The PDK used here is ASAP7 with modified .lib files: the timing, capacitance and power values were changed, while the .lef, .gds and wire RC files are unchanged. All results below are for the modified .lib, and differ from what the original PDK gives.

### src/rtl/ebpc_pkg.sv
// Shared definitions for the EBPC stream merger: word width, header layout,
// FSM state encoding and small helper functions.
package ebpc_pkg;

    localparam int DATA_W      = 8;
    localparam int HDR_SRC_BIT = DATA_W - 1;
    localparam int HDR_LEN_W   = DATA_W - 1;
    localparam int STAT_W      = 16;

    typedef enum logic [1:0] {
        ST_ARB  = 2'd0,
        ST_HDR  = 2'd1,
        ST_BODY = 2'd2,
        ST_DONE = 2'd3
    } state_e;

    typedef enum logic {
        SRC_ZNZ = 1'b0,
        SRC_BPC = 1'b1
    } src_e;

    function automatic logic [DATA_W-1:0] make_hdr(input src_e src, input logic [HDR_LEN_W-1:0] len_m1);
        logic [DATA_W-1:0] hdr;
        hdr                    = '0;
        hdr[HDR_SRC_BIT]       = src;
        hdr[HDR_LEN_W-1:0]     = len_m1;
        return hdr;
    endfunction

    function automatic logic [STAT_W-1:0] sat_inc(input logic [STAT_W-1:0] v);
        return (&v) ? v : v + 1'b1;
    endfunction

endpackage

### src/rtl/ebpc_merger_fifo.sv
// Single-clock FIFO with fill count; a pop on a full FIFO frees the slot for
// a push in the same cycle. FIFO_DEPTH must be a power of two (>= 2).
module ebpc_merger_fifo #(
    parameter int DATA_W     = 8,
    parameter int FIFO_DEPTH = 16
) (
    input  logic                        clk_i,
    input  logic                        rst_ni,
    input  logic                        push_i,
    input  logic [DATA_W-1:0]           data_i,
    input  logic                        pop_i,
    output logic [DATA_W-1:0]           data_o,
    output logic                        full_o,
    output logic                        empty_o,
    output logic [$clog2(FIFO_DEPTH):0] fill_o
);

    localparam int AW = $clog2(FIFO_DEPTH);
    localparam logic [AW:0] DEPTH_C = (AW+1)'(FIFO_DEPTH);

    logic [DATA_W-1:0] mem_q [FIFO_DEPTH];
    logic [AW-1:0]     wr_ptr_q, wr_ptr_d;
    logic [AW-1:0]     rd_ptr_q, rd_ptr_d;
    logic [AW:0]       fill_q, fill_d;
    logic              do_push, do_pop;

    assign full_o  = (fill_q == DEPTH_C);
    assign empty_o = (fill_q == '0);
    assign fill_o  = fill_q;
    assign data_o  = mem_q[rd_ptr_q];

    assign do_pop  = pop_i & ~empty_o;
    assign do_push = push_i & (~full_o | do_pop);

    always_comb begin
        wr_ptr_d = wr_ptr_q;
        rd_ptr_d = rd_ptr_q;
        fill_d   = fill_q;
        if (do_push) begin
            wr_ptr_d = wr_ptr_q + 1'b1;
        end
        if (do_pop) begin
            rd_ptr_d = rd_ptr_q + 1'b1;
        end
        case ({do_push, do_pop})
            2'b10:   fill_d = fill_q + 1'b1;
            2'b01:   fill_d = fill_q - 1'b1;
            default: fill_d = fill_q;
        endcase
    end

    always_ff @(posedge clk_i or negedge rst_ni) begin
        if (!rst_ni) begin
            wr_ptr_q <= '0;
            rd_ptr_q <= '0;
            fill_q   <= '0;
        end else begin
            wr_ptr_q <= wr_ptr_d;
            rd_ptr_q <= rd_ptr_d;
            fill_q   <= fill_d;
        end
    end

    // Storage carries no reset; pointers and fill define what is valid.
    always_ff @(posedge clk_i) begin
        if (do_push) begin
            mem_q[wr_ptr_q] <= data_i;
        end
    end

endmodule

### src/rtl/ebpc_stream_merger.sv
// Merges the ZNZ and BPC encoder streams into one stream of header+body bursts.
// Optional EBPC_MERGER_STATS_EN adds saturating per-source burst counters.
module ebpc_stream_merger
    import ebpc_pkg::*;
#(
    parameter int BURST_LEN  = 8,
    parameter int FIFO_DEPTH = 16
) (
    input  logic              clk_i,
    input  logic              rst_ni,
    input  logic [DATA_W-1:0] znz_data_i,
    input  logic              znz_vld_i,
    output logic              znz_rdy_o,
    input  logic [DATA_W-1:0] bpc_data_i,
    input  logic              bpc_vld_i,
    output logic              bpc_rdy_o,
    input  logic              flush_i,
    output logic [DATA_W-1:0] data_o,
    output logic              vld_o,
    input  logic              rdy_i,
    output logic              last_o,
    output logic              flush_done_o
`ifdef EBPC_MERGER_STATS_EN
    ,
    output logic [STAT_W-1:0] znz_bursts_o,
    output logic [STAT_W-1:0] bpc_bursts_o
`endif
);

    localparam int FW = $clog2(FIFO_DEPTH) + 1;
    localparam logic [FW-1:0] BL_C  = FW'(BURST_LEN);
    localparam logic [FW-1:0] ONE_C = FW'(1);

    state_e            state_q, state_d;
    src_e              src_q, src_d;
    src_e              prio_q, prio_d;
    logic [FW-1:0]     cnt_q, cnt_d;
    logic              last_q, last_d;
    logic              term_q, term_d;

    logic [DATA_W-1:0] z_head, b_head;
    logic              z_full, b_full, z_empty, b_empty;
    logic [FW-1:0]     z_fill, b_fill;
    logic              z_push, b_push, z_pop, b_pop;

    logic              z_ok, b_ok;
    src_e              sel_src;
    logic [FW-1:0]     sel_fill, burst_n;
    logic              other_empty;

    // Ready is held low while in reset; a pop on a full FIFO frees a slot at once.
    assign znz_rdy_o = rst_ni & (~z_full | z_pop);
    assign bpc_rdy_o = rst_ni & (~b_full | b_pop);
    assign z_push    = znz_vld_i & znz_rdy_o;
    assign b_push    = bpc_vld_i & bpc_rdy_o;

    ebpc_merger_fifo #(
        .DATA_W     (DATA_W),
        .FIFO_DEPTH (FIFO_DEPTH)
    ) u_znz_fifo (
        .clk_i   (clk_i),
        .rst_ni  (rst_ni),
        .push_i  (z_push),
        .data_i  (znz_data_i),
        .pop_i   (z_pop),
        .data_o  (z_head),
        .full_o  (z_full),
        .empty_o (z_empty),
        .fill_o  (z_fill)
    );

    ebpc_merger_fifo #(
        .DATA_W     (DATA_W),
        .FIFO_DEPTH (FIFO_DEPTH)
    ) u_bpc_fifo (
        .clk_i   (clk_i),
        .rst_ni  (rst_ni),
        .push_i  (b_push),
        .data_i  (bpc_data_i),
        .pop_i   (b_pop),
        .data_o  (b_head),
        .full_o  (b_full),
        .empty_o (b_empty),
        .fill_o  (b_fill)
    );

    // Full bursts only in normal operation; any remainder once flushing.
    assign z_ok        = flush_i ? ~z_empty : (z_fill >= BL_C);
    assign b_ok        = flush_i ? ~b_empty : (b_fill >= BL_C);
    assign sel_src     = (z_ok && b_ok) ? prio_q : (z_ok ? SRC_ZNZ : SRC_BPC);
    assign sel_fill    = (sel_src == SRC_ZNZ) ? z_fill : b_fill;
    assign other_empty = (sel_src == SRC_ZNZ) ? b_empty : z_empty;
    assign burst_n     = (flush_i && (sel_fill < BL_C)) ? sel_fill : BL_C;

    always_comb begin
        state_d      = state_q;
        src_d        = src_q;
        prio_d       = prio_q;
        cnt_d        = cnt_q;
        last_d       = last_q;
        term_d       = term_q;
        vld_o        = 1'b0;
        data_o       = '0;
        last_o       = 1'b0;
        flush_done_o = 1'b0;
        z_pop        = 1'b0;
        b_pop        = 1'b0;

        case (state_q)
            ST_ARB: begin
                if (z_ok || b_ok) begin
                    src_d   = sel_src;
                    cnt_d   = burst_n;
                    last_d  = flush_i & (sel_fill == burst_n) & other_empty;
                    term_d  = 1'b0;
                    prio_d  = (sel_src == SRC_ZNZ) ? SRC_BPC : SRC_ZNZ;
                    state_d = ST_HDR;
                end else if (flush_i) begin
                    // Nothing left to send: emit a zero-payload terminator header.
                    src_d   = SRC_ZNZ;
                    cnt_d   = '0;
                    last_d  = 1'b1;
                    term_d  = 1'b1;
                    state_d = ST_HDR;
                end
            end
            ST_HDR: begin
                vld_o  = 1'b1;
                data_o = term_q ? '0 : make_hdr(src_q, HDR_LEN_W'(cnt_q - ONE_C));
                last_o = term_q;
                if (rdy_i) begin
                    state_d = term_q ? ST_DONE : ST_BODY;
                end
            end
            ST_BODY: begin
                vld_o  = 1'b1;
                data_o = (src_q == SRC_ZNZ) ? z_head : b_head;
                last_o = last_q & (cnt_q == ONE_C);
                if (rdy_i) begin
                    z_pop = (src_q == SRC_ZNZ);
                    b_pop = (src_q == SRC_BPC);
                    cnt_d = cnt_q - ONE_C;
                    if (cnt_q == ONE_C) begin
                        state_d = last_q ? ST_DONE : ST_ARB;
                    end
                end
            end
            ST_DONE: begin
                flush_done_o = 1'b1;
                state_d      = ST_ARB;
            end
            default: state_d = ST_ARB;
        endcase
    end

    always_ff @(posedge clk_i or negedge rst_ni) begin
        if (!rst_ni) begin
            state_q <= ST_ARB;
            src_q   <= SRC_ZNZ;
            prio_q  <= SRC_ZNZ;
            cnt_q   <= '0;
            last_q  <= 1'b0;
            term_q  <= 1'b0;
        end else begin
            state_q <= state_d;
            src_q   <= src_d;
            prio_q  <= prio_d;
            cnt_q   <= cnt_d;
            last_q  <= last_d;
            term_q  <= term_d;
        end
    end

`ifdef EBPC_MERGER_STATS_EN
    logic              hdr_hs;
    logic [STAT_W-1:0] znz_bursts_q, bpc_bursts_q;

    // The terminator header is not a burst and is not counted.
    assign hdr_hs       = (state_q == ST_HDR) & rdy_i & ~term_q;
    assign znz_bursts_o = znz_bursts_q;
    assign bpc_bursts_o = bpc_bursts_q;

    always_ff @(posedge clk_i or negedge rst_ni) begin
        if (!rst_ni) begin
            znz_bursts_q <= '0;
            bpc_bursts_q <= '0;
        end else if (hdr_hs) begin
            if (src_q == SRC_ZNZ) begin
                znz_bursts_q <= sat_inc(znz_bursts_q);
            end else begin
                bpc_bursts_q <= sat_inc(bpc_bursts_q);
            end
        end
    end
`endif

endmodule

### config.mk
export PLATFORM = asap7
export DESIGN_NAME = ebpc_stream_merger
export DESIGN_NICKNAME = d
export VERILOG_FILES = /design/src/rtl/ebpc_pkg.sv /design/src/rtl/ebpc_merger_fifo.sv /design/src/rtl/ebpc_stream_merger.sv
export SDC_FILE = /design/constraint.sdc
export NUM_CORES = 1
export LEC_CHECK = 0
export ABC_CLOCK_PERIOD_IN_PS = 780
export BUFFER_PORTS_ARGS = -buffer_cell BUFx2_ASAP7_75t_R
export CAP_MARGIN = 10
export CORE_MARGIN = 1
export CORE_UTILIZATION = 57
export CORNER = WC
export DETAILED_ROUTE_END_ITERATION = 12
export PLACE_DENSITY = 0.79
export SKIP_LAST_GASP = 1
export SYNTH_ARGS = -nofsm -noshare
export SYNTH_HDL_FRONTEND = slang
export SYNTH_SLANG_ARGS = --single-unit
export WC_NLDM_LIB_FILES = /design/modified/asap7sc7p5t_AO_RVT_SS_nldm_211120.lib /design/modified/asap7sc7p5t_INVBUF_RVT_SS_nldm_220122.lib /design/modified/asap7sc7p5t_OA_RVT_SS_nldm_211120.lib /design/modified/asap7sc7p5t_SIMPLE_RVT_SS_nldm_211120.lib /design/modified/asap7sc7p5t_SEQ_RVT_SS_nldm_220123.lib
### constraint.sdc
# times in ps, capacitances in fF
create_clock -name clk_i -period 780 [get_ports clk_i]
set_input_delay 156 -clock clk_i [delete_from_list [all_inputs] [get_ports clk_i]]
set_output_delay 156 -clock clk_i [all_outputs]
set_load 10 [all_outputs]
### asap7_excerpts/config.mk
# Excerpt of asap7/config.mk
# A value set with ?= is a default, which the design's own settings replace.
export DONT_USE_CELLS          = *x1p*_ASAP7* *xp*_ASAP7*
export DONT_USE_CELLS          += SDF* ICG*
export PLACE_DENSITY ?= 0.60
export MIN_ROUTING_LAYER       ?= M2
export MIN_CLK_ROUTING_LAYER   ?= M4
export MAX_ROUTING_LAYER       ?= M7
### asap7_excerpts/tech.lef
# Excerpt of asap7/lef/asap7_tech_1x_201209.lef
LAYER M1
  TYPE ROUTING ;
  DIRECTION VERTICAL ;
  PITCH 0.036 ;
  WIDTH 0.018 ;
END M1
LAYER M2
  TYPE ROUTING ;
  DIRECTION HORIZONTAL ;
  WIDTH 0.018 ;
  PITCH 0.045 0.036 ;
END M2
LAYER M3
  TYPE ROUTING ;
  DIRECTION VERTICAL ;
  PITCH 0.036 ;
  WIDTH 0.018 ;
END M3
LAYER M4
  TYPE ROUTING ;
  DIRECTION HORIZONTAL ;
  PITCH 0.048 ;
  WIDTH 0.024 ;
END M4
LAYER M5
  TYPE ROUTING ;
  DIRECTION VERTICAL ;
  PITCH 0.048 ;
  WIDTH 0.024 ;
END M5
LAYER M6
  TYPE ROUTING ;
  DIRECTION HORIZONTAL ;
  PITCH 0.064 ;
  WIDTH 0.032 ;
END M6
LAYER M7
  TYPE ROUTING ;
  DIRECTION VERTICAL ;
  PITCH 0.064 ;
  WIDTH 0.032 ;
  TYPE ROUTING ;
  DIRECTION VERTICAL ;
END M7
# Excerpt of asap7/lef/asap7sc7p5t_28_R_1x_220121a.lef
SITE asap7sc7p5t
  CLASS CORE ;
  SIZE 0.054 BY 0.270 ;
END asap7sc7p5t
### asap7_excerpts/setRC.tcl
# Excerpt of asap7/setRC.tcl
# Resistance in kohm and capacitance in fF, per um of wire. Final timing uses extracted values instead.
set_layer_rc -layer M2 -resistance 4.62311E-02 -capacitance 1.84542E-01
set_layer_rc -layer M3 -resistance 3.63251E-02 -capacitance 1.53955E-01
set_layer_rc -layer M4 -resistance 2.03083E-02 -capacitance 1.89434E-01
set_layer_rc -layer M5 -resistance 1.93005E-02 -capacitance 1.71593E-01
set_layer_rc -layer M6 -resistance 1.18619E-02 -capacitance 1.76146E-01
set_layer_rc -layer M7 -resistance 1.25311E-02 -capacitance 1.47030E-01
set_wire_rc -signal -resistance 3.23151E-02 -capacitance 1.73323E-01
set_wire_rc -clock -resistance 5.13971E-02 -capacitance 1.44549E-01
### asap7_excerpts/modified/cells.lib
/* modified .lib (not the original values) */
/* An excerpt, not the whole library; the values are the modified ones that the flow read. It holds,
   for a selection of cell families, the type with the most total area after synthesis (run 1). It
   also covers part of the worst setup path after layout (run 1). Some of that path's arcs have
   their delay table, with only the index points near the path's slews and loads. Of an arc's
   conditions, only those that set its delay on the path are kept. Further tables are examples, with
   their first few index points only. Units and nominal conditions, the same in each file, are given
   once. Other cells, attributes and tables are omitted. */
/* /design/modified/asap7sc7p5t_AO_RVT_SS_nldm_211120.lib (modified) */
library (asap7sc7p5t_AO_RVT_SS_nldm_211120) {
  delay_model : table_lookup;
  capacitive_load_unit (1,ff);
  leakage_power_unit : "1pW";
  time_unit : "1ps";
  voltage_unit : "1V";
  input_threshold_pct_fall : 50;
  input_threshold_pct_rise : 50;
  nom_voltage : 0.63;
  output_threshold_pct_fall : 50;
  output_threshold_pct_rise : 50;
  slew_lower_threshold_pct_fall : 10;
  slew_lower_threshold_pct_rise : 10;
  slew_upper_threshold_pct_fall : 90;
  slew_upper_threshold_pct_rise : 90;
  lu_table_template (delay_template_7x7_x1) {
    variable_1 : input_net_transition;
    variable_2 : total_output_net_capacitance;
  }
  power_lut_template (power_template_7x7_x1) {
    variable_1 : input_transition_time;
    variable_2 : total_output_net_capacitance;
  }
  cell (AO21x1_ASAP7_75t_R) {
    area : 0.08748;
    leakage_power () {
      value : 606.317;
    }
    pin (Y) {
      direction : output;
      function : "(A1 * A2) + (B)";
      internal_power () {
        related_pin : "B";
        when : "(!A1 * !A2)";
        rise_power (power_template_7x7_x1) {
          index_1 ("5, 10");
          index_2 ("0.72, 1.44, 2.88");
          values ( \
            "0.139539, 0.144116, 0.147615", \
            "0.135497, 0.140252, 0.14408" \
          );
        }
      }
    }
    pin (A1) {
      direction : input;
      capacitance : 0.535086;
    }
    pin (A2) {
      direction : input;
      capacitance : 0.549382;
    }
    pin (B) {
      direction : input;
      capacitance : 0.550307;
    }
  }
  cell (AO32x1_ASAP7_75t_R) {
    area : 0.11664;
    pin (Y) {
      direction : output;
      function : "(A1 * A2 * A3) + (B1 * B2)";
      timing () {
        related_pin : "B2";
        timing_sense : positive_unate;
        timing_type : combinational;
        when : "(A1 * A2 * !A3 * B1)";
        cell_fall (delay_template_7x7_x1) {
          index_1 ("10, 20, 40");
          index_2 ("0.72, 1.44");
          values ( \
            "43.5591, 48.6541", \
            "46.1518, 51.3531", \
            "52.5486, 57.7255" \
          );
        }
      }
    }
    pin (A1) {
      direction : input;
      capacitance : 0.485657;
    }
    pin (A2) {
      direction : input;
      capacitance : 0.398168;
    }
    pin (A3) {
      direction : input;
      capacitance : 0.4484;
    }
    pin (B1) {
      direction : input;
      capacitance : 0.432008;
    }
    pin (B2) {
      direction : input;
      capacitance : 0.388018;
    }
  }
}
/* /design/modified/asap7sc7p5t_INVBUF_RVT_SS_nldm_220122.lib (modified) */
library (asap7sc7p5t_INVBUF_RVT_SS_nldm_211120) {
  lu_table_template (delay_template_7x7_x1) {
    variable_1 : input_net_transition;
    variable_2 : total_output_net_capacitance;
  }
  cell (BUFx2_ASAP7_75t_R) {
    area : 0.0729;
    leakage_power () {
      value : 1093.82;
    }
    pin (Y) {
      direction : output;
      function : "A";
    }
    pin (A) {
      direction : input;
      capacitance : 0.49637;
    }
  }
  cell (BUFx3_ASAP7_75t_R) {
    area : 0.08748;
    pin (Y) {
      direction : output;
      function : "A";
      timing () {
        related_pin : "A";
        timing_sense : positive_unate;
        timing_type : combinational;
        cell_fall (delay_template_7x7_x1) {
          index_1 ("10, 20, 40, 80");
          index_2 ("5.76, 11.52");
          values ( \
            "47.5148, 60.9046", \
            "52.4347, 65.8357", \
            "61.7455, 75.1409", \
            "76.7076, 90.4023" \
          );
        }
      }
    }
    pin (A) {
      direction : input;
      capacitance : 0.575953;
    }
  }
  cell (INVx1_ASAP7_75t_R) {
    area : 0.04374;
    leakage_power () {
      value : 254.577;
    }
    pin (Y) {
      direction : output;
      function : "!A";
    }
    pin (A) {
      direction : input;
      capacitance : 0.509314;
    }
  }
  cell (INVx2_ASAP7_75t_R) {
    area : 0.05832;
    pin (Y) {
      direction : output;
      function : "!A";
      timing () {
        related_pin : "A";
        timing_sense : negative_unate;
        timing_type : combinational;
        cell_rise (delay_template_7x7_x1) {
          index_1 ("40, 80");
          index_2 ("5.76, 11.52, 23.04");
          values ( \
            "43.759, 65.9468, 110.592", \
            "59.4149, 84.6227, 129.024" \
          );
        }
      }
    }
    pin (A) {
      direction : input;
      capacitance : 0.976237;
    }
  }
}
/* /design/modified/asap7sc7p5t_OA_RVT_SS_nldm_211120.lib (modified) */
library (asap7sc7p5t_OA_RVT_SS_nldm_211120) {
  lu_table_template (delay_template_7x7_x1) {
    variable_1 : input_net_transition;
    variable_2 : total_output_net_capacitance;
  }
  cell (OA211x2_ASAP7_75t_R) {
    area : 0.11664;
    leakage_power () {
      value : 1548.86;
    }
    pin (Y) {
      direction : output;
      function : "(A1 * B * C) + (A2 * B * C)";
      timing () {
        related_pin : "A1";
        timing_sense : positive_unate;
        timing_type : combinational;
        cell_rise (delay_template_7x7_x1) {
          index_1 ("5, 10");
          index_2 ("1.44, 2.88, 5.76");
          values ( \
            "49.9407, 58.5531, 72.9695", \
            "51.7722, 60.3635, 74.7973" \
          );
        }
      }
    }
    pin (A1) {
      direction : input;
      capacitance : 0.348439;
    }
    pin (A2) {
      direction : input;
      capacitance : 0.37068;
    }
    pin (B) {
      direction : input;
      capacitance : 0.281005;
    }
    pin (C) {
      direction : input;
      capacitance : 0.28887;
    }
  }
}
/* /design/modified/asap7sc7p5t_SIMPLE_RVT_SS_nldm_211120.lib (modified) */
library (asap7sc7p5t_SIMPLE_RVT_SS_nldm_211120) {
  lu_table_template (delay_template_7x7_x1) {
    variable_1 : input_net_transition;
    variable_2 : total_output_net_capacitance;
  }
  power_lut_template (power_template_7x7_x1) {
    variable_1 : input_transition_time;
    variable_2 : total_output_net_capacitance;
  }
  cell (AND2x2_ASAP7_75t_R) {
    area : 0.08748;
    leakage_power () {
      value : 1219.57;
    }
    pin (Y) {
      direction : output;
      function : "(A * B)";
    }
    pin (A) {
      direction : input;
      capacitance : 0.375897;
    }
    pin (B) {
      direction : input;
      capacitance : 0.411926;
    }
  }
  cell (AND3x1_ASAP7_75t_R) {
    area : 0.08748;
    pin (Y) {
      direction : output;
      function : "(A * B * C)";
      timing () {
        related_pin : "C";
        timing_sense : positive_unate;
        timing_type : combinational;
        cell_fall (delay_template_7x7_x1) {
          index_1 ("20, 40");
          index_2 ("1.44, 2.88");
          values ( \
            "43.005, 53.0503", \
            "51.9259, 61.9934" \
          );
        }
      }
    }
    pin (A) {
      direction : input;
      capacitance : 0.460881;
    }
    pin (B) {
      direction : input;
      capacitance : 0.429352;
    }
    pin (C) {
      direction : input;
      capacitance : 0.428688;
    }
  }
  cell (FAx1_ASAP7_75t_R) {
    area : 0.20412;
    leakage_power () {
      value : 1724.44;
    }
    pin (CON) {
      direction : output;
      function : "(!A * !B) + (!A * !CI) + (!B * !CI)";
      timing () {
        related_pin : "A";
        timing_sense : negative_unate;
        timing_type : combinational;
        cell_rise (delay_template_7x7_x1) {
          index_1 ("5, 10, 20");
          index_2 ("0.72, 1.44");
          values ( \
            "28.1534, 37.1599", \
            "29.7979, 38.832", \
            "32.7028, 41.769" \
          );
        }
      }
    }
    pin (SN) {
      direction : output;
      function : "(A * B * !CI) + (A * !B * CI) + (!A * B * CI) + (!A * !B * !CI)";
    }
    pin (A) {
      direction : input;
      capacitance : 1.24425;
    }
    pin (B) {
      direction : input;
      capacitance : 1.36143;
    }
    pin (CI) {
      direction : input;
      capacitance : 1.03311;
    }
  }
  cell (NAND2x1_ASAP7_75t_R) {
    area : 0.08748;
    leakage_power () {
      value : 744.527;
    }
    pin (Y) {
      direction : output;
      function : "(!A) + (!B)";
      timing () {
        related_pin : "A";
        timing_sense : negative_unate;
        timing_type : combinational;
        cell_rise (delay_template_7x7_x1) {
          index_1 ("5, 10");
          index_2 ("0.72, 1.44");
          values ( \
            "18.2664, 24.0584", \
            "20.2728, 26.1146" \
          );
        }
      }
    }
    pin (A) {
      direction : input;
      capacitance : 1.00814;
    }
    pin (B) {
      direction : input;
      capacitance : 1.00764;
    }
  }
  cell (NOR2x1_ASAP7_75t_R) {
    area : 0.08748;
    leakage_power () {
      value : 797.993;
    }
    pin (Y) {
      direction : output;
      function : "(!A * !B)";
      timing () {
        related_pin : "A";
        timing_sense : negative_unate;
        timing_type : combinational;
        cell_rise (delay_template_7x7_x1) {
          index_1 ("5, 10");
          index_2 ("0.72, 1.44, 2.88");
          values ( \
            "21.3354, 28.45, 42.5241", \
            "23.8325, 30.9999, 45.1318" \
          );
        }
      }
      internal_power () {
        related_pin : "B";
        rise_power (power_template_7x7_x1) {
          index_1 ("5, 10, 20");
          index_2 ("0.72, 1.44");
          values ( \
            "0.186226, 0.188936", \
            "0.181232, 0.184484", \
            "0.177205, 0.179849" \
          );
        }
      }
    }
    pin (A) {
      direction : input;
      capacitance : 0.73336;
    }
    pin (B) {
      direction : input;
      capacitance : 0.74541;
    }
  }
  cell (OR3x1_ASAP7_75t_R) {
    area : 0.08748;
    leakage_power () {
      value : 684.992;
    }
    pin (Y) {
      direction : output;
      function : "(A) + (B) + (C)";
      timing () {
        related_pin : "C";
        timing_sense : positive_unate;
        timing_type : combinational;
        cell_fall (delay_template_7x7_x1) {
          index_1 ("40, 80, 160");
          index_2 ("0.72, 1.44");
          values ( \
            "65.4496, 72.6734", \
            "73.1787, 80.6851", \
            "83.7817, 91.8038" \
          );
        }
      }
    }
    pin (A) {
      direction : input;
      capacitance : 0.587622;
    }
    pin (B) {
      direction : input;
      capacitance : 0.546666;
    }
    pin (C) {
      direction : input;
      capacitance : 0.547224;
    }
  }
  cell (TIEHIx1_ASAP7_75t_R) {
    area : 0.04374;
    leakage_power () {
      value : 0.383697;
    }
    pin (H) {
      direction : output;
      function : "1";
    }
  }
  cell (XNOR2x2_ASAP7_75t_R) {
    area : 0.16038;
    leakage_power () {
      value : 2000.78;
    }
    pin (Y) {
      direction : output;
      function : "(A * B) + (!A * !B)";
      timing () {
        related_pin : "A";
        timing_sense : positive_unate;
        timing_type : combinational;
        when : "B";
        cell_rise (delay_template_7x7_x1) {
          index_1 ("5, 10, 20");
          index_2 ("1.44, 2.88, 5.76");
          values ( \
            "48.0166, 56.8781, 72.1892", \
            "50.0093, 58.8739, 74.1865", \
            "53.9368, 62.7852, 78.1025" \
          );
        }
      }
    }
    pin (A) {
      direction : input;
      capacitance : 0.84806;
    }
    pin (B) {
      direction : input;
      capacitance : 0.807264;
    }
  }
}
/* /design/modified/asap7sc7p5t_SEQ_RVT_SS_nldm_220123.lib (modified) */
library (asap7sc7p5t_SEQ_RVT_SS_nldm_220123) {
  lu_table_template (delay_template_7x7) {
    variable_1 : input_net_transition;
    variable_2 : total_output_net_capacitance;
  }
  power_lut_template (passive_power_template_7x1) {
    variable_1 : input_transition_time;
  }
  cell (DFFASRHQNx1_ASAP7_75t_R) {
    area : 0.37908;
    pin (QN) {
      direction : output;
      function : "IQN";
      timing () {
        related_pin : "CLK";
        timing_sense : non_unate;
        timing_type : rising_edge;
        cell_fall (delay_template_7x7) {
          index_1 ("10, 20, 40");
          index_2 ("1.44, 2.88");
          values ( \
            "158.384, 182.947", \
            "164.747, 189.319", \
            "176.692, 201.28" \
          );
        }
      }
    }
    pin (CLK) {
      direction : input;
      capacitance : 0.334166;
    }
    pin (D) {
      direction : input;
      capacitance : 0.406414;
    }
    pin (RESETN) {
      direction : input;
      capacitance : 0.542099;
    }
    pin (SETN) {
      direction : input;
      capacitance : 0.790336;
    }
    ff (IQN,IQNN) {
      clear : "!SETN";
      clocked_on : "CLK";
      next_state : "!D";
      preset : "!RESETN";
    }
  }
  cell (DFFHQNx1_ASAP7_75t_R) {
    area : 0.2916;
    leakage_power () {
      value : 2046.36;
    }
    pin (QN) {
      direction : output;
      function : "IQN";
    }
    pin (CLK) {
      direction : input;
      capacitance : 0.343911;
      internal_power () {
        when : "(!D * !QN)";
        fall_power (passive_power_template_7x1) {
          index_1 ("5, 10");
          values ( \
            "0.460328, 0.458183" \
          );
        }
      }
    }
    pin (D) {
      direction : input;
      capacitance : 0.404039;
    }
    ff (IQN,IQNN) {
      clocked_on : "CLK";
      next_state : "!D";
    }
  }
}
# results with the modified .lib
Word-level counts from Yosys, hierarchy flattened
Memory sizes are Yosys's and may differ from the RTL's.
Cells that the tools add are included.
- add/subtract/negate cells: 10
- magnitude comparators: 3
- equality and inequality tests: 15
- multiplexer cells: 41
- bitwise operators: 20
- reductions and logical operators: 15
- operators with widths (kind ; number):
    one-hot mux 5 bit (2 select lines) ; 3
    two-way mux 5 bit ; 5
    two-way mux 1 bit ; 22
    adder 4 x 1 -> 4 bit (second input constant) ; 4
    two-way mux 8 bit ; 2
    one-hot mux 8 bit (2 select lines) ; 1
    subtractor 5 x 1 -> 5 bit (second input constant) ; 3
    two-way mux 2 bit ; 6
    AND 1 bit ; 11
    adder 5 x 1 -> 5 bit (second input constant) ; 2
    == test 5 bit (second input constant) ; 2
    >= comparator 5 x 4 -> 1 bit (second input constant) ; 2
    zero test 5 bit ; 2
    == test 2 bit (second input constant) ; 4
    one-hot mux 2 bit (4 select lines) ; 1
    nonzero test 2 bit ; 4
    == test 2 x 1 -> 1 bit (second input constant) ; 3
    inequality test 2 bit (second input constant) ; 3
    subtractor 5 x 1 -> 6 bit (second input constant) ; 1
    == test 5 x 1 -> 1 bit (second input constant) ; 1
    == test 5 bit ; 1
    < comparator 5 x 4 -> 1 bit (second input constant) ; 1
    NOT 1 bit ; 5
    bitwise OR 1 bit ; 4
    9 further kinds ; 11
- register bits after elaboration: 37
- memory bits (writable): 256
- input port bits: 22
- output and inout port bits: 13
- word-level logic and storage cells: 118
- memories: 2
- memory list (name ; words ; bits a word ; read ports ; clocked after Yosys merged registers in ; wr ports ; line ; RTL):
    u_bpc_fifo.mem_q ; 16 ; 8 ; 1 ; 0 ; 1 ; ebpc_merger_fifo.sv:21 ; logic [DATA_W-1:0] mem_q [FIFO_DEPTH];
    u_znz_fifo.mem_q ; 16 ; 8 ; 1 ; 0 ; 1 ; ebpc_merger_fifo.sv:21 ;

Logic depth before layout (Yosys ltp)
Gate-level depths: netlist (run 1).
- word-level depth: 13
- mapped depth: 12
- depth with buffers taken out: 10

Hierarchy
A second synthesis (run 1) with hierarchy kept.
- cells, all modules: 1966
- area total of the unflattened synthesis: 238.952 um^2
- modules (own cells, without submodules) (module ; instances ; cells an instance ; area an instance (um^2) ; seq. area each (um^2)):
    ebpc_merger_fifo (u_bpc_fifo) ; 1 ; 901 ; 111.887 ; 42.253
    ebpc_merger_fifo (u_znz_fifo) ; 1 ; 899 ; 107.717 ; 42.253
    ebpc_stream_merger ; 1 ; 166 ; 19.348 ; 4.170

Worst setup path before layout (run 1)
OpenSTA, ideal clock, no wires.
- path type: reg2out
- from: register u_bpc_fifo.rd_ptr_q[0]
- to: output port data_o[0]
- data arrival time: 699.0 ps
- data required time: 624.0 ps
- setup slack: -75.0 ps
- stages on the path, launching flop included: 9
- buffers on the path: 3
- cells stage by stage: DFFASRHQNx1 BUFx2 BUFx2 BUFx2 OA211x2 OR3x1 AND3x1 OA21x2 OR3x1
- longest elaborated chain between the ends: 3
- RTL lines (element ; line ; RTL):
    start: declaration ; ebpc_merger_fifo.sv:23 ; logic [AW-1:0] rd_ptr_q, rd_ptr_d;
    start signal: assignment ; ebpc_merger_fifo.sv:59 ; rd_ptr_q <= rd_ptr_d;
    memory read (16 x 8 bit) ; - ;
    two-way mux 8 bit ; ebpc_stream_merger.sv:137 ; data_o = (src_q == SRC_ZNZ) ? z_head : b_head;
    one-hot mux 8 bit (2 select lines) ; ebpc_stream_merger.sv:109 ; case (state_q)
    end: declaration ; ebpc_stream_merger.sv:18 ; output logic [DATA_W-1:0] data_o,
No other way between the ends.

Final worst setup path (run 1)
- from: register u_bpc_fifo.rd_ptr_q[0]
- to: output port data_o[4]
The elaborated chain is that of the path after synthesis.

Use of the excerpt's cells after synthesis (run 1)
- instances and area (cell type ; number ; area of all instances (um^2)):
    DFFHQNx1 ; 256 ; 74.650
    AO21x1 ; 286 ; 25.019
    NOR2x1 ; 232 ; 20.295
    DFFASRHQNx1 ; 37 ; 14.026
    NAND2x1 ; 122 ; 10.673
    BUFx2 ; 122 ; 8.894
    OA211x2 ; 72 ; 8.398
    AND2x2 ; 84 ; 7.348
    INVx1 ; 107 ; 4.680
    XNOR2x2 ; 23 ; 3.689
    BUFx3 ; 37 ; 3.237
    OR3x1 ; 30 ; 2.624
    AND3x1 ; 27 ; 2.362
    AO32x1 ; 7 ; 0.816
    FAx1 ; 2 ; 0.408
    TIEHIx1 ; 1 ; 0.044
    types not in the excerpt (25) ; 206 ; 26.419
    total ; 1651 ; 213.582

Worst setup path after layout (run 1), arc by arc
Loads are pin plus wire capacitance. Wire resistance can move a delay away from a plain table lookup.
- path type: reg2out
- clock arrival at the launching flip-flop: 194.2 ps
- arc by arc (cell type ; timing arc ; edges ; wire delay to the input (ps) ; slew at the input (ps) ; fanout ; load (fF) ; cell delay (ps) ; arrival at the output (ps)):
    DFFASRHQNx1 ; CLK -> QN ; rise -> fall ; 0.0 ; 30.0 ; 2 ; 1.48 ; 171.3 ; 365.5
    BUFx3 ; A -> Y ; fall -> fall ; 0.1 ; 77.7 ; 4 ; 6.37 ; 77.0 ; 442.7
    INVx2 ; A -> Y ; fall -> rise ; 0.3 ; 41.6 ; 10 ; 8.69 ; 55.2 ; 498.3
    BUFx12f ; A -> Y ; rise -> rise ; 1.0 ; 85.2 ; 17 ; 13.22 ; 62.8 ; 562.1
    AO21x1 ; A2 -> Y ; rise -> rise ; 3.6 ; 37.6 ; 1 ; 1.38 ; 38.1 ; 603.8
    AOI22x1 ; A2 -> Y ; rise -> fall ; 0.1 ; 26.9 ; 1 ; 0.85 ; 18.2 ; 622.1
    AND3x1 ; C -> Y ; fall -> fall ; 0.1 ; 35.4 ; 1 ; 2.75 ; 58.8 ; 681.0
    OR3x1 ; C -> Y ; fall -> fall ; 0.7 ; 46.0 ; 1 ; 1.13 ; 70.7 ; 752.4
    AO32x1 ; B2 -> Y ; fall -> fall ; 0.2 ; 31.0 ; 1 ; 1.34 ; 54.1 ; 806.6
    BUFx3 ; A -> Y ; fall -> fall ; 0.3 ; 24.3 ; 1 ; 10.24 ; 64.3 ; 871.2
- data arrival time: 872.1 ps
- data required time: 624.0 ps
- setup slack: -248.1 ps

# results with the modified .lib
==> results.py, run 1 <==
metrics = {
    "placement": {
        "port_buffers": 34,
        "gp_congestion": 0.608,
        "hpwlAfterDp_um": 3000,
    },
    "floorplanning": {
        "core_sq_um": 370,
        "chipWidth_um": 21.4,
        "die_h_um": 21.4,
        "rows": 71,
        "die_area_sq_um": 456,
        "io_pins": 35,
        "start_util_pct": 57.8,
    },
    "worst_setup_path": {
        "path_depth": 9,
        "r2r_slack_ps": -48,
        "cp_top_family": "buffers and inverters",
        "cpMaxStageDelayCell": "DFFASRHQNx1",
        "path_max_fanout": 17,
        "timing.rr.end": "u_znz_fifo.fill_o[3]",
        "critPathBufInv": 4,
        "worstSetupEndpointType": "output pin",
        "crit_arrival_ps": 872,
        "r2r_cells": 11,
        "critPathRequiredTime_ps": 624,
        "crit_chain": "BUFx3 > INVx2 > BUFx12f > AO21x1 > AOI22x1 > AND3x1 > OR3x1 > AO32x1 > BUFx3",
        "cpMostUsedCell": "BUFx3",
        "critPathKind": "reg -> out",
        "cp-start-kind": "register",
        "rr_startpoint": "state_q[1]",
        "cpPeakStageDelay_ps": 171,
    },
    "worst_hold_path": {
        "holdPathEnd": "last_q",
        "min-delay-start": "flush_i",
        "min_path_type": "in -> reg",
        "hold_path_depth": 3,
    },
    "sta": {
        "grt_setup_unrepaired": "yes",
        "final-setup-viol-count": 75,
        "worst_slack_ps": -248,
        "worstMarginPinSlew_ps": 253,
        "fin_crit_sh_pct": 132,
        "final-hold-violation-count": 0,
        "period_needed_ps": 1028,
        "fin_skew_ps": 15.5,
        "relSlewSlack_pct": 21.1,
        "holdWs_ps": 22.5,
        "tns_ps": -2876,
        "fmax_ghz": 0.973,
        "drv_slew": 0,
    },
    "finish": {
        "finalNetCount": 1766,
        "layout-drive-gt1-share_pct": 30.2,
        "finish.utilization_pct": 63.5,
        "n_antenna_cell": 0,
        "syn2layout_area_growth_pct": 9.91,
    },
    "synth": {
        "synth-seq-cells": 293,
        "ys_top_cells_by_count": "AO21x1 (286), DFFHQNx1 (256), NOR2x1 (232), BUFx2 (122), NAND2x1 (122)",
        "synth_cells": 1651,
        "synth.most_common_cell": "AO21x1",
        "avgSynthCellArea_sq_um": 0.129,
        "synth.cell_area_sq_um": 214,
        "synth_top_area_share_pct": 35.0,
        "ys_top_cells_by_area": "DFFHQNx1 (35%), AO21x1 (12%), NOR2x1 (9.5%), DFFASRHQNx1 (6.6%), NAND2x1 (5.0%)",
        "async_flop_share_pct": 12.6,
        "synth_cell_types": 41,
        "ys_seq_area_share_pct": 41.5,
        "synth_top_cell_by_area": "DFFHQNx1",
        "yosys_warnings": 1,
        "synth_flop_cell": "DFFHQNx1",
    },
    "grt": {
        "grt_usage_pct": 12.0,
        "overflow": 0,
        "grt_max_degree": 30,
        "grt_pass1_vias": 13300,
        "grt_pass1_wl_um": 7040,
    },
    "detailed_routing": {
        "m4WireLength_um": 648,
        "finalWirelength_um": 4610,
        "first_pass_iters": 4,
        "wire_per_inst_um": 2.42,
        "dr_wl_m3_um": 2200,
        "via_per_inst": 7.87,
        "drt_iter0_drc": 517,
        "wl_m2_um": 1680,
        "drc_errors": 0,
        "ant_nets": 0,
        "dr_total_vias": 15000,
        "maxUsedRoutingLayer": "M5",
    },
    "power_and_ir_drop": {
        "leakage_nw": 1560,
        "powerDensity_nw_per_um2": 9380,
        "ir_drop_uv": 2720,
    },
    "clock_tree": {
        "root_buffer": "BUFx4",
        "cts_num_sinks": 293,
        "ctsHtreeMaxLevel": 2,
        "cts_tree": "built",
        "cts_buffer_depth": 3,
        "path_clk_slew_ps": 30,
        "clkLatencyLatePin_ps": 196,
        "cts_made_buffers": 34,
    },
    "job": {
        "drv_cap": 0,
    },
    "outcome": {
        "violations": "negative setup slack",
        "outcome": "finished with violations",
    },
}
-- worst max path at each step --
stage	startpoint	end	slack, ps
floorplan	u_znz_fifo.rd_ptr_q[0]	data_o[7]	-17
global placement	u_znz_fifo.rd_ptr_q[0]	data_o[2]	-61
detailed placement	u_znz_fifo.rd_ptr_q[1]	data_o[7]	-72
CTS	u_bpc_fifo.rd_ptr_q[0]	data_o[0]	-247
global route	u_bpc_fifo.rd_ptr_q[0]	data_o[1]	-277
finish	u_bpc_fifo.rd_ptr_q[0]	data_o[4]	-248
-- metal layers --
| metal | track usage, % | vias to the layer above |
|---|---|---|
| M1 | - | 5705 |
| M2 | 29.4 | 8134 |
| M3 | 23.7 | 1059 |
| M4 | 3.16 | 88 |
| M5 | 1.94 | 0 |
| M6 | 0 | 0 |
| M7 | 0 | - |
-- report_power, final --
group | switching, mW | leakage [nW] | internal [mW] | total, mW
clock network | 0.103 | 87.7 | 0.169 | 0.272
registers | 0.118 | 596 | 0.674 | 0.793
logic | 0.433 | 879 | 0.704 | 1.14
total | 0.655 | 1560 | 1.55 | 2.20
-- flip-flops by register name, summed over array words and instances, names as in the netlist --
register             cells
u_bpc_fifo.wr_ptr_q      4
u_znz_fifo.wr_ptr_q      4
u_bpc_fifo.mem_q       128
last_q                   1
u_znz_fifo.fill_o        5
u_znz_fifo.mem_q       128
u_bpc_fifo.rd_ptr_q      4
u_bpc_fifo.fill_o        5
src_q                    1
u_znz_fifo.rd_ptr_q      4
term_q                   1
state_q                  2
prio_q                   1
cnt_q                    5
-- tightest hold or removal path: stages --
cell and delay [ps]:
BUFx2 37, AND3x1 34, AO21x1 28
-- kinds of logic after synthesis --
| group | after synthesis | synth area share, % |
|---|---|---|
| compound gates | 485 | 22.8 |
| xor+xnor | 25 | 1.88 |
| fa+ha+maj | 2 | 0.191 |
| buf+inv | 279 | 8.87 |
| flops | 293 | 41.5 |
| other cells | 1 | 0.0205 |
| simple gates | 566 | 24.7 |
-- what timing repair did --
| action | CTS | global route |
|---|---|---|
| setup buffers | 21 | 11 |
| pin swaps | 16 | 10 |
| hold buffers | 2 | 0 |
| endpoints found under the hold margin | 16 | 0 |
| gates cloned | 10 | 1 |
| setup endpoints to repair | 65 | 89 |
| gates resized for setup | 58 | 21 |
-- per-stage QoR --
step / instances / worst slack [ps] / instance area [sq um] / total power, mW
after CTS: 1893 / -247 / 233 / 2.18
final: 1905 / -248 / 235 / 2.20
after global placement: 1803 / -61.3 / 219 / 1.85
after floorplan: 1687 / -16.9 / 216 / 1.73
after global routing: 1905 / -277 / 235 / 2.26
after detailed placement: 1803 / -72.0 / 219 / 1.86
-- cell type report --
class	count	area, sq um
Multi-Input combinational cell	1086	108
Tap cell	142	4.14
Inverter	108	4.91
Timing Repair Buffer	182	19.4
Sequential cell	293	88.7
Tie cell	37	1.62
Fill cell	1802	135
Clock inverter	2	0.160
Clock buffer	55	8.24
-- cell usage in the layout, fill, tap and decap left out, types with 11 or more instances in the layout --
cell type	synthesis	routed
AO21x1	286	285
NAND2x1	122	121
OR3x1	30	28
OA211x2	72	72
AO221x1	13	13
BUFx3	37	110
INVx1	107	102
BUFx2	122	35
AND5x2	11	14
AND2x2	84	83
TIEHIx1	1	37
XNOR2x2	23	23
OA21x2	53	55
AND4x1	22	22
BUFx8	0	40
AO21x2	10	11
DFFASRHQNx1	37	37
OR4x1	14	14
NOR2x1	232	231
AND3x1	27	26
BUFx6f	10	35
DFFHQNx1	256	256
Note: power is estimated with default switching activity, not from simulation.
==> run 2: changes to the inputs <==
ABC_CLOCK_PERIOD_IN_PS = 1135   (was 780)
CORE_UTILIZATION = 63   (was 57)
PLACE_DENSITY = 0.82   (was 0.79)
clock period = 1135 ps   (was 780 ps; I/O delays follow)
# results with the modified .lib
==> run 2 against run 1 <==
- the run still ends with negative setup slack unresolved
- utilization up 3.2 points
- clock power down 29%
- first-iteration DRC count down 26%
- hold slack worse by 3.2 ps
- sequential share of layout area up 2.3 points
- critical path depth down 2
- highest routed layer unchanged
==> results.py, run 2 (synthesis results as in run 1) <==
metrics = {
    "outcome": {
        "violations": "negative setup slack",
        "outcome": "finished with violations",
    },
    "clock_tree": {
        "cts_num_sinks": 293,
        "cts_tree": "built",
        "path_clk_slew_ps": 29,
        "cts_buffer_depth": 3,
        "cts_made_buffers": 35,
        "ctsHtreeMaxLevel": 2,
        "cts_hold_buf": 0,
        "clkLatencyLatePin_ps": 190,
        "root_buffer": "BUFx4",
    },
    "floorplanning": {
        "die_area_sq_um": 417,
        "die_h_um": 20.4,
        "start_util_pct": 64.3,
        "io_pins": 35,
        "core_sq_um": 332,
        "rows": 67,
        "chipWidth_um": 20.4,
    },
    "finish": {
        "multi_input_area_sq_um": 106,
        "fill_cells": 1680,
        "final_area_sq_um": 222,
        "mostFrequentLayoutCells": "AO21x1 (286), DFFHQNx1 (256), NOR2x1 (230)",
        "final_common_cell": "AO21x1",
        "finalNetCount": 1662,
        "n_antenna_cell": 0,
        "reg_top3": "u_bpc_fifo.mem_q x128, u_znz_fifo.mem_q x128",
        "regArea_sq_um": 88.7,
        "syn2layout_area_growth_pct": 3.73,
        "layout-drive-gt1-share_pct": 25.7,
    },
    "worst_setup_path": {
        "critPathBufInv": 2,
        "cp-start-kind": "register",
        "worstSetupEndpointType": "output pin",
        "crit_path_start": "u_znz_fifo.rd_ptr_q[0]",
        "cpMaxStageDelayCell": "DFFASRHQNx1",
        "crit_chain": "BUFx10 > OA211x2 > OA33x2 > AND4x1 > OA21x2 > AO21x1 > BUFx2",
        "path_max_fanout": 58,
        "cp_top_family": "compound AO/OA/AOI/OAI gates",
        "path_depth": 7,
        "critPathRequiredTime_ps": 908,
        "crit_arrival_ps": 922,
        "critPathKind": "reg -> out",
        "timing.rr.end": "u_bpc_fifo.fill_o[4]",
        "cp-endpoint": "data_o[1]",
        "cpPeakStageDelay_ps": 183,
        "r2r_slack_ps": 256,
        "r2r_cells": 9,
        "rr_startpoint": "u_bpc_fifo.fill_o[0]",
    },
    "sta": {
        "fmax_ghz": 0.870,
        "period_needed_ps": 1149,
        "relSlewSlack_pct": 7.10,
        "fin_skew_ps": 18.7,
        "worst_slack_ps": -14.2,
        "fin_crit_sh_pct": 101,
        "drv_slew": 0,
        "holdWs_ps": 19.3,
        "final-setup-viol-count": 2,
        "final-hold-violation-count": 0,
        "grt_setup_unrepaired": "yes",
        "worstMarginPinSlew_ps": 297,
    },
    "worst_hold_path": {
        "min_path_type": "in -> async",
    },
    "grt": {
        "grt_max_degree": 59,
        "m3_usage_pct": 23.8,
        "grt_pass1_vias": 12800,
        "busiest_layer": "M2",
        "grt_use_m2_pct": 30.8,
        "grt_pass1_wl_um": 6520,
        "overflow": 0,
        "grt_usage_pct": 12.0,
        "m4_usage_pct": 2.24,
    },
    "detailed_routing": {
        "dr_total_vias": 14100,
        "wire_per_inst_um": 2.29,
        "ant_nets": 0,
        "first_pass_iters": 4,
        "drc_errors": 0,
        "drt_iter0_drc": 380,
        "via_per_inst": 7.89,
        "finalWirelength_um": 4110,
    },
    "power_and_ir_drop": {
        "leakage_nw": 1380,
        "ir_drop_uv": 1790,
        "powerDensity_nw_per_um2": 6500,
    },
    "job": {
        "drv_cap": 0,
    },
    "placement": {
        "dpl_cell_area_sq_um": 211,
        "hpwlAfterDp_um": 2760,
        "port_buffers": 34,
        "gp_congestion": 0.586,
    },
}
==> run 2: cell count changes in the layout (fill, tap and decap cells not counted), moves of 2 or more <==
cell     change
OR3x2        -2
BUFx2        +6
BUFx8        +2
BUFx12f     -10
OR3x1        +2
BUFx3       -64
AND5x1       -2
OA21x2       -2
AND5x2       -3
BUFx6f      -33
==> run 2: per-layer routing <==
layer	up-vias	wire, um
M1	5470	-
M7	-	0
M5	0	63
M6	0	0
M4	64	518
M2	7702	1580
M3	911	1950
==> run 2: repair_timing <==
action / in CTS / in global routing
setup buffers: 4 / 6
gates resized for setup: 15 / 11
endpoints found under the hold margin: 0 / 0
gates cloned: 2 / 0
setup endpoints to repair: 8 / 7
pin swaps: 0 / 0
==> run 2: through the flow <==
step | setup TNS, ps | instances | power (mW) | utilization [%] | setup slack [ps]
2_1_floorplan | 0 | 1687 | 1.18 | - | 209
4_1_cts | -2.86 | 1788 | 1.43 | 66.4 | -2.86
5_1_grt | -92.5 | 1794 | 1.48 | 66.7 | -35.7
3_5_place_dp | 0 | 1723 | 1.24 | 63.5 | 142
6_report | -24.9 | 1794 | 1.44 | 66.7 | -14.2
3_3_place_gp | 0 | 1723 | 1.23 | 63.5 | 147
==> run 2: worst min-delay path by stage <==
stage                                          to  slack (ps)  cells past startpoint
after floorplan           u_znz_fifo.mem_q[12][7]         120                      1
after global placement    u_znz_fifo.mem_q[12][7]         125                      1
after detailed placement  u_znz_fifo.mem_q[12][7]         124                      1
after CTS                    u_znz_fifo.fill_o[4]          14                      1
after global routing         u_znz_fifo.fill_o[4]           6                      1
final                        u_bpc_fifo.fill_o[0]          19                      1
==> run 2: area by class of cell <==
type                            count  share of cell area, %
Sequential cell                   293                   40.0
Tie cell                           37                  0.731
Multi-Input combinational cell   1078                   47.9
Inverter                          108                   2.20
Timing Repair Buffer               85                   3.45
Clock inverter                      3                  0.118
Tap cell                          134                   1.76
Clock buffer                       56                   3.84
==> run 2: report_power, final <==
part	switching, mW	internal (mW)	total [mW]	leakage (nW)
Sequential	0.0872	0.463	0.551	596
Combinational	0.267	0.428	0.696	696
Clock	0.0714	0.121	0.192	91.6
Total	0.426	1.01	1.44	1380
==> run 3: changes to the inputs <==
REMOVE_ABC_BUFFERS = 1   (was default)
# results with the modified .lib
==> run 3 against run 2 <==
- setup slack better by 21 ps
- non-clock buffer count is 4 higher
- sequential power hardly changed
- largest cell class unchanged
- critical path type unchanged
- the run now ends clean
==> results.py, run 3 (synthesis results as in run 1) <==
metrics = {
    "grt": {
        "grt_pass1_wl_um": 6370,
        "grt_pass1_vias": 12800,
        "grt_usage_pct": 11.7,
        "overflow": 0,
        "grt_max_degree": 49,
    },
    "sta": {
        "worst_slack_ps": 6.60,
        "fin_skew_ps": 16.6,
        "holdWs_ps": 37.7,
        "grt_setup_unrepaired": "yes",
        "worstMarginPinSlew_ps": 293,
        "fmax_ghz": 0.886,
        "fin_crit_sh_pct": 99.4,
        "final-hold-violation-count": 0,
        "final-setup-viol-count": 0,
        "period_needed_ps": 1128,
        "relSlewSlack_pct": 8.55,
        "tns_ps": 0,
        "drv_slew": 0,
    },
    "job": {
        "drv_cap": 0,
    },
    "worst_setup_path": {
        "worstSetupEndpointType": "output pin",
        "cp-start-kind": "register",
        "critPathKind": "reg -> out",
        "critPathRequiredTime_ps": 908,
        "crit_arrival_ps": 901,
        "path_max_fanout": 38,
    },
    "placement": {
        "dp_slack_ps": 121,
        "gp_congestion": 0.592,
        "placed_cells": 1726,
        "dpl_cell_area_sq_um": 211,
        "port_buffers": 34,
        "hpwlAfterDp_um": 2650,
    },
    "floorplanning": {
        "rows": 67,
        "die_h_um": 20.4,
        "die_area_sq_um": 417,
        "core_sq_um": 332,
        "io_pins": 35,
        "start_util_pct": 64.3,
        "chipWidth_um": 20.4,
    },
    "finish": {
        "instances_no_fill": 1803,
        "finish.utilization_pct": 67.2,
        "n_antenna_cell": 0,
        "fill_cells": 1655,
        "finalNetCount": 1666,
        "final_area_sq_um": 223,
        "reg_top3": "u_bpc_fifo.mem_q x128, u_znz_fifo.mem_q x128",
        "final_common_cell": "AO21x1",
        "syn2layout_area_growth_pct": 4.53,
        "layout-drive-gt1-share_pct": 26.0,
        "mostFrequentLayoutCells": "AO21x1 (286), DFFHQNx1 (256), NOR2x1 (231)",
    },
    "detailed_routing": {
        "finalWirelength_um": 4080,
        "via_per_inst": 7.88,
        "dr_total_vias": 14200,
        "dr_wl_m3_um": 1920,
        "wire_per_inst_um": 2.26,
        "ant_nets": 0,
        "drc_errors": 0,
        "m4WireLength_um": 521,
        "first_pass_iters": 4,
        "wl_m2_um": 1550,
        "drt_iter0_drc": 401,
    },
    "clock_tree": {
        "cts_made_buffers": 35,
        "cts_num_sinks": 293,
        "root_buffer": "BUFx4",
        "path_clk_slew_ps": 31,
        "clkLatencyLatePin_ps": 200,
        "cts_tree": "built",
        "ctsHtreeMaxLevel": 2,
        "cts_buffer_depth": 3,
    },
    "power_and_ir_drop": {
        "leakage_nw": 1410,
        "powerDensity_nw_per_um2": 6530,
        "ir_drop_uv": 1830,
        "total_power_mw": 1.46,
    },
    "outcome": {
        "outcome": "complete, no violations",
    },
    "worst_hold_path": {
        "min_path_type": "in -> async",
    },
}
[run 3: final timing paths]
kind | from | endpoint | slack (ps) | cells after the start
worst max-delay path | u_bpc_fifo.rd_ptr_q[1] | data_o[4] | 7 | 7
worst min-delay path | rst_ni | u_znz_fifo.fill_o[0] | 38 | 2
worst max register to register | u_bpc_fifo.fill_o[3] | u_bpc_fifo.fill_o[4] | 233 | 9
worst min register to register | u_znz_fifo.mem_q[12][7] | u_znz_fifo.mem_q[12][7] | 127 | 1
max in group asynchronous | rst_ni | u_bpc_fifo.wr_ptr_q[1] | 916 | 3
min in group clk_i | rdy_i | state_q[1] | 74 | 2
[run 3: layout make-up]
cell class	instances	area (sq um)	area share [%]
sequential	293	88.7	39.7
clock inverter	9	0.714	0.320
inverter	108	4.88	2.19
tap	134	3.91	1.75
timing repair buffer	89	8.81	3.94
clock buffer	55	8.66	3.88
tie	37	1.62	0.725
multi-input combinational	1078	106	47.5
[run 3: timing repair]
action	4_1_cts	5_1_grt
setup buffers	3	6
gates resized for setup	29	29
hold buffers	0	1
pin swaps	1	0
hold endpoints to repair	0	10
setup endpoints to repair	8	8
cloned	1	2
[run 3: per-layer routing]
| metal | GRT usage [%] | part of all wire [%] | up-vias |
|---|---|---|---|
| M7 | 0 | 0 | - |
| M6 | 0 | 0.074 | 0 |
| M5 | 2.12 | 1.8 | 2 |
| M4 | 2.74 | 13 | 81 |
| M3 | 22.9 | 47 | 914 |
| M2 | 29.4 | 38 | 7719 |
| M1 | - | - | 5483 |
[run 3: critical path: stages (launching register included)]
cell	delay (ps)
DFFASRHQNx1	189
BUFx10	97
OA211x2	98
OR3x1	60
AND3x1	45
OR3x1	74
AO32x1	60
BUFx4f	61
[run 3: report_power, final]
group          internal, mW  total [mW]  switching [mW]
Sequential            0.463       0.551          0.0878
Combinational         0.437       0.705           0.267
Clock                 0.126       0.202          0.0755
Total                  1.03        1.46           0.430
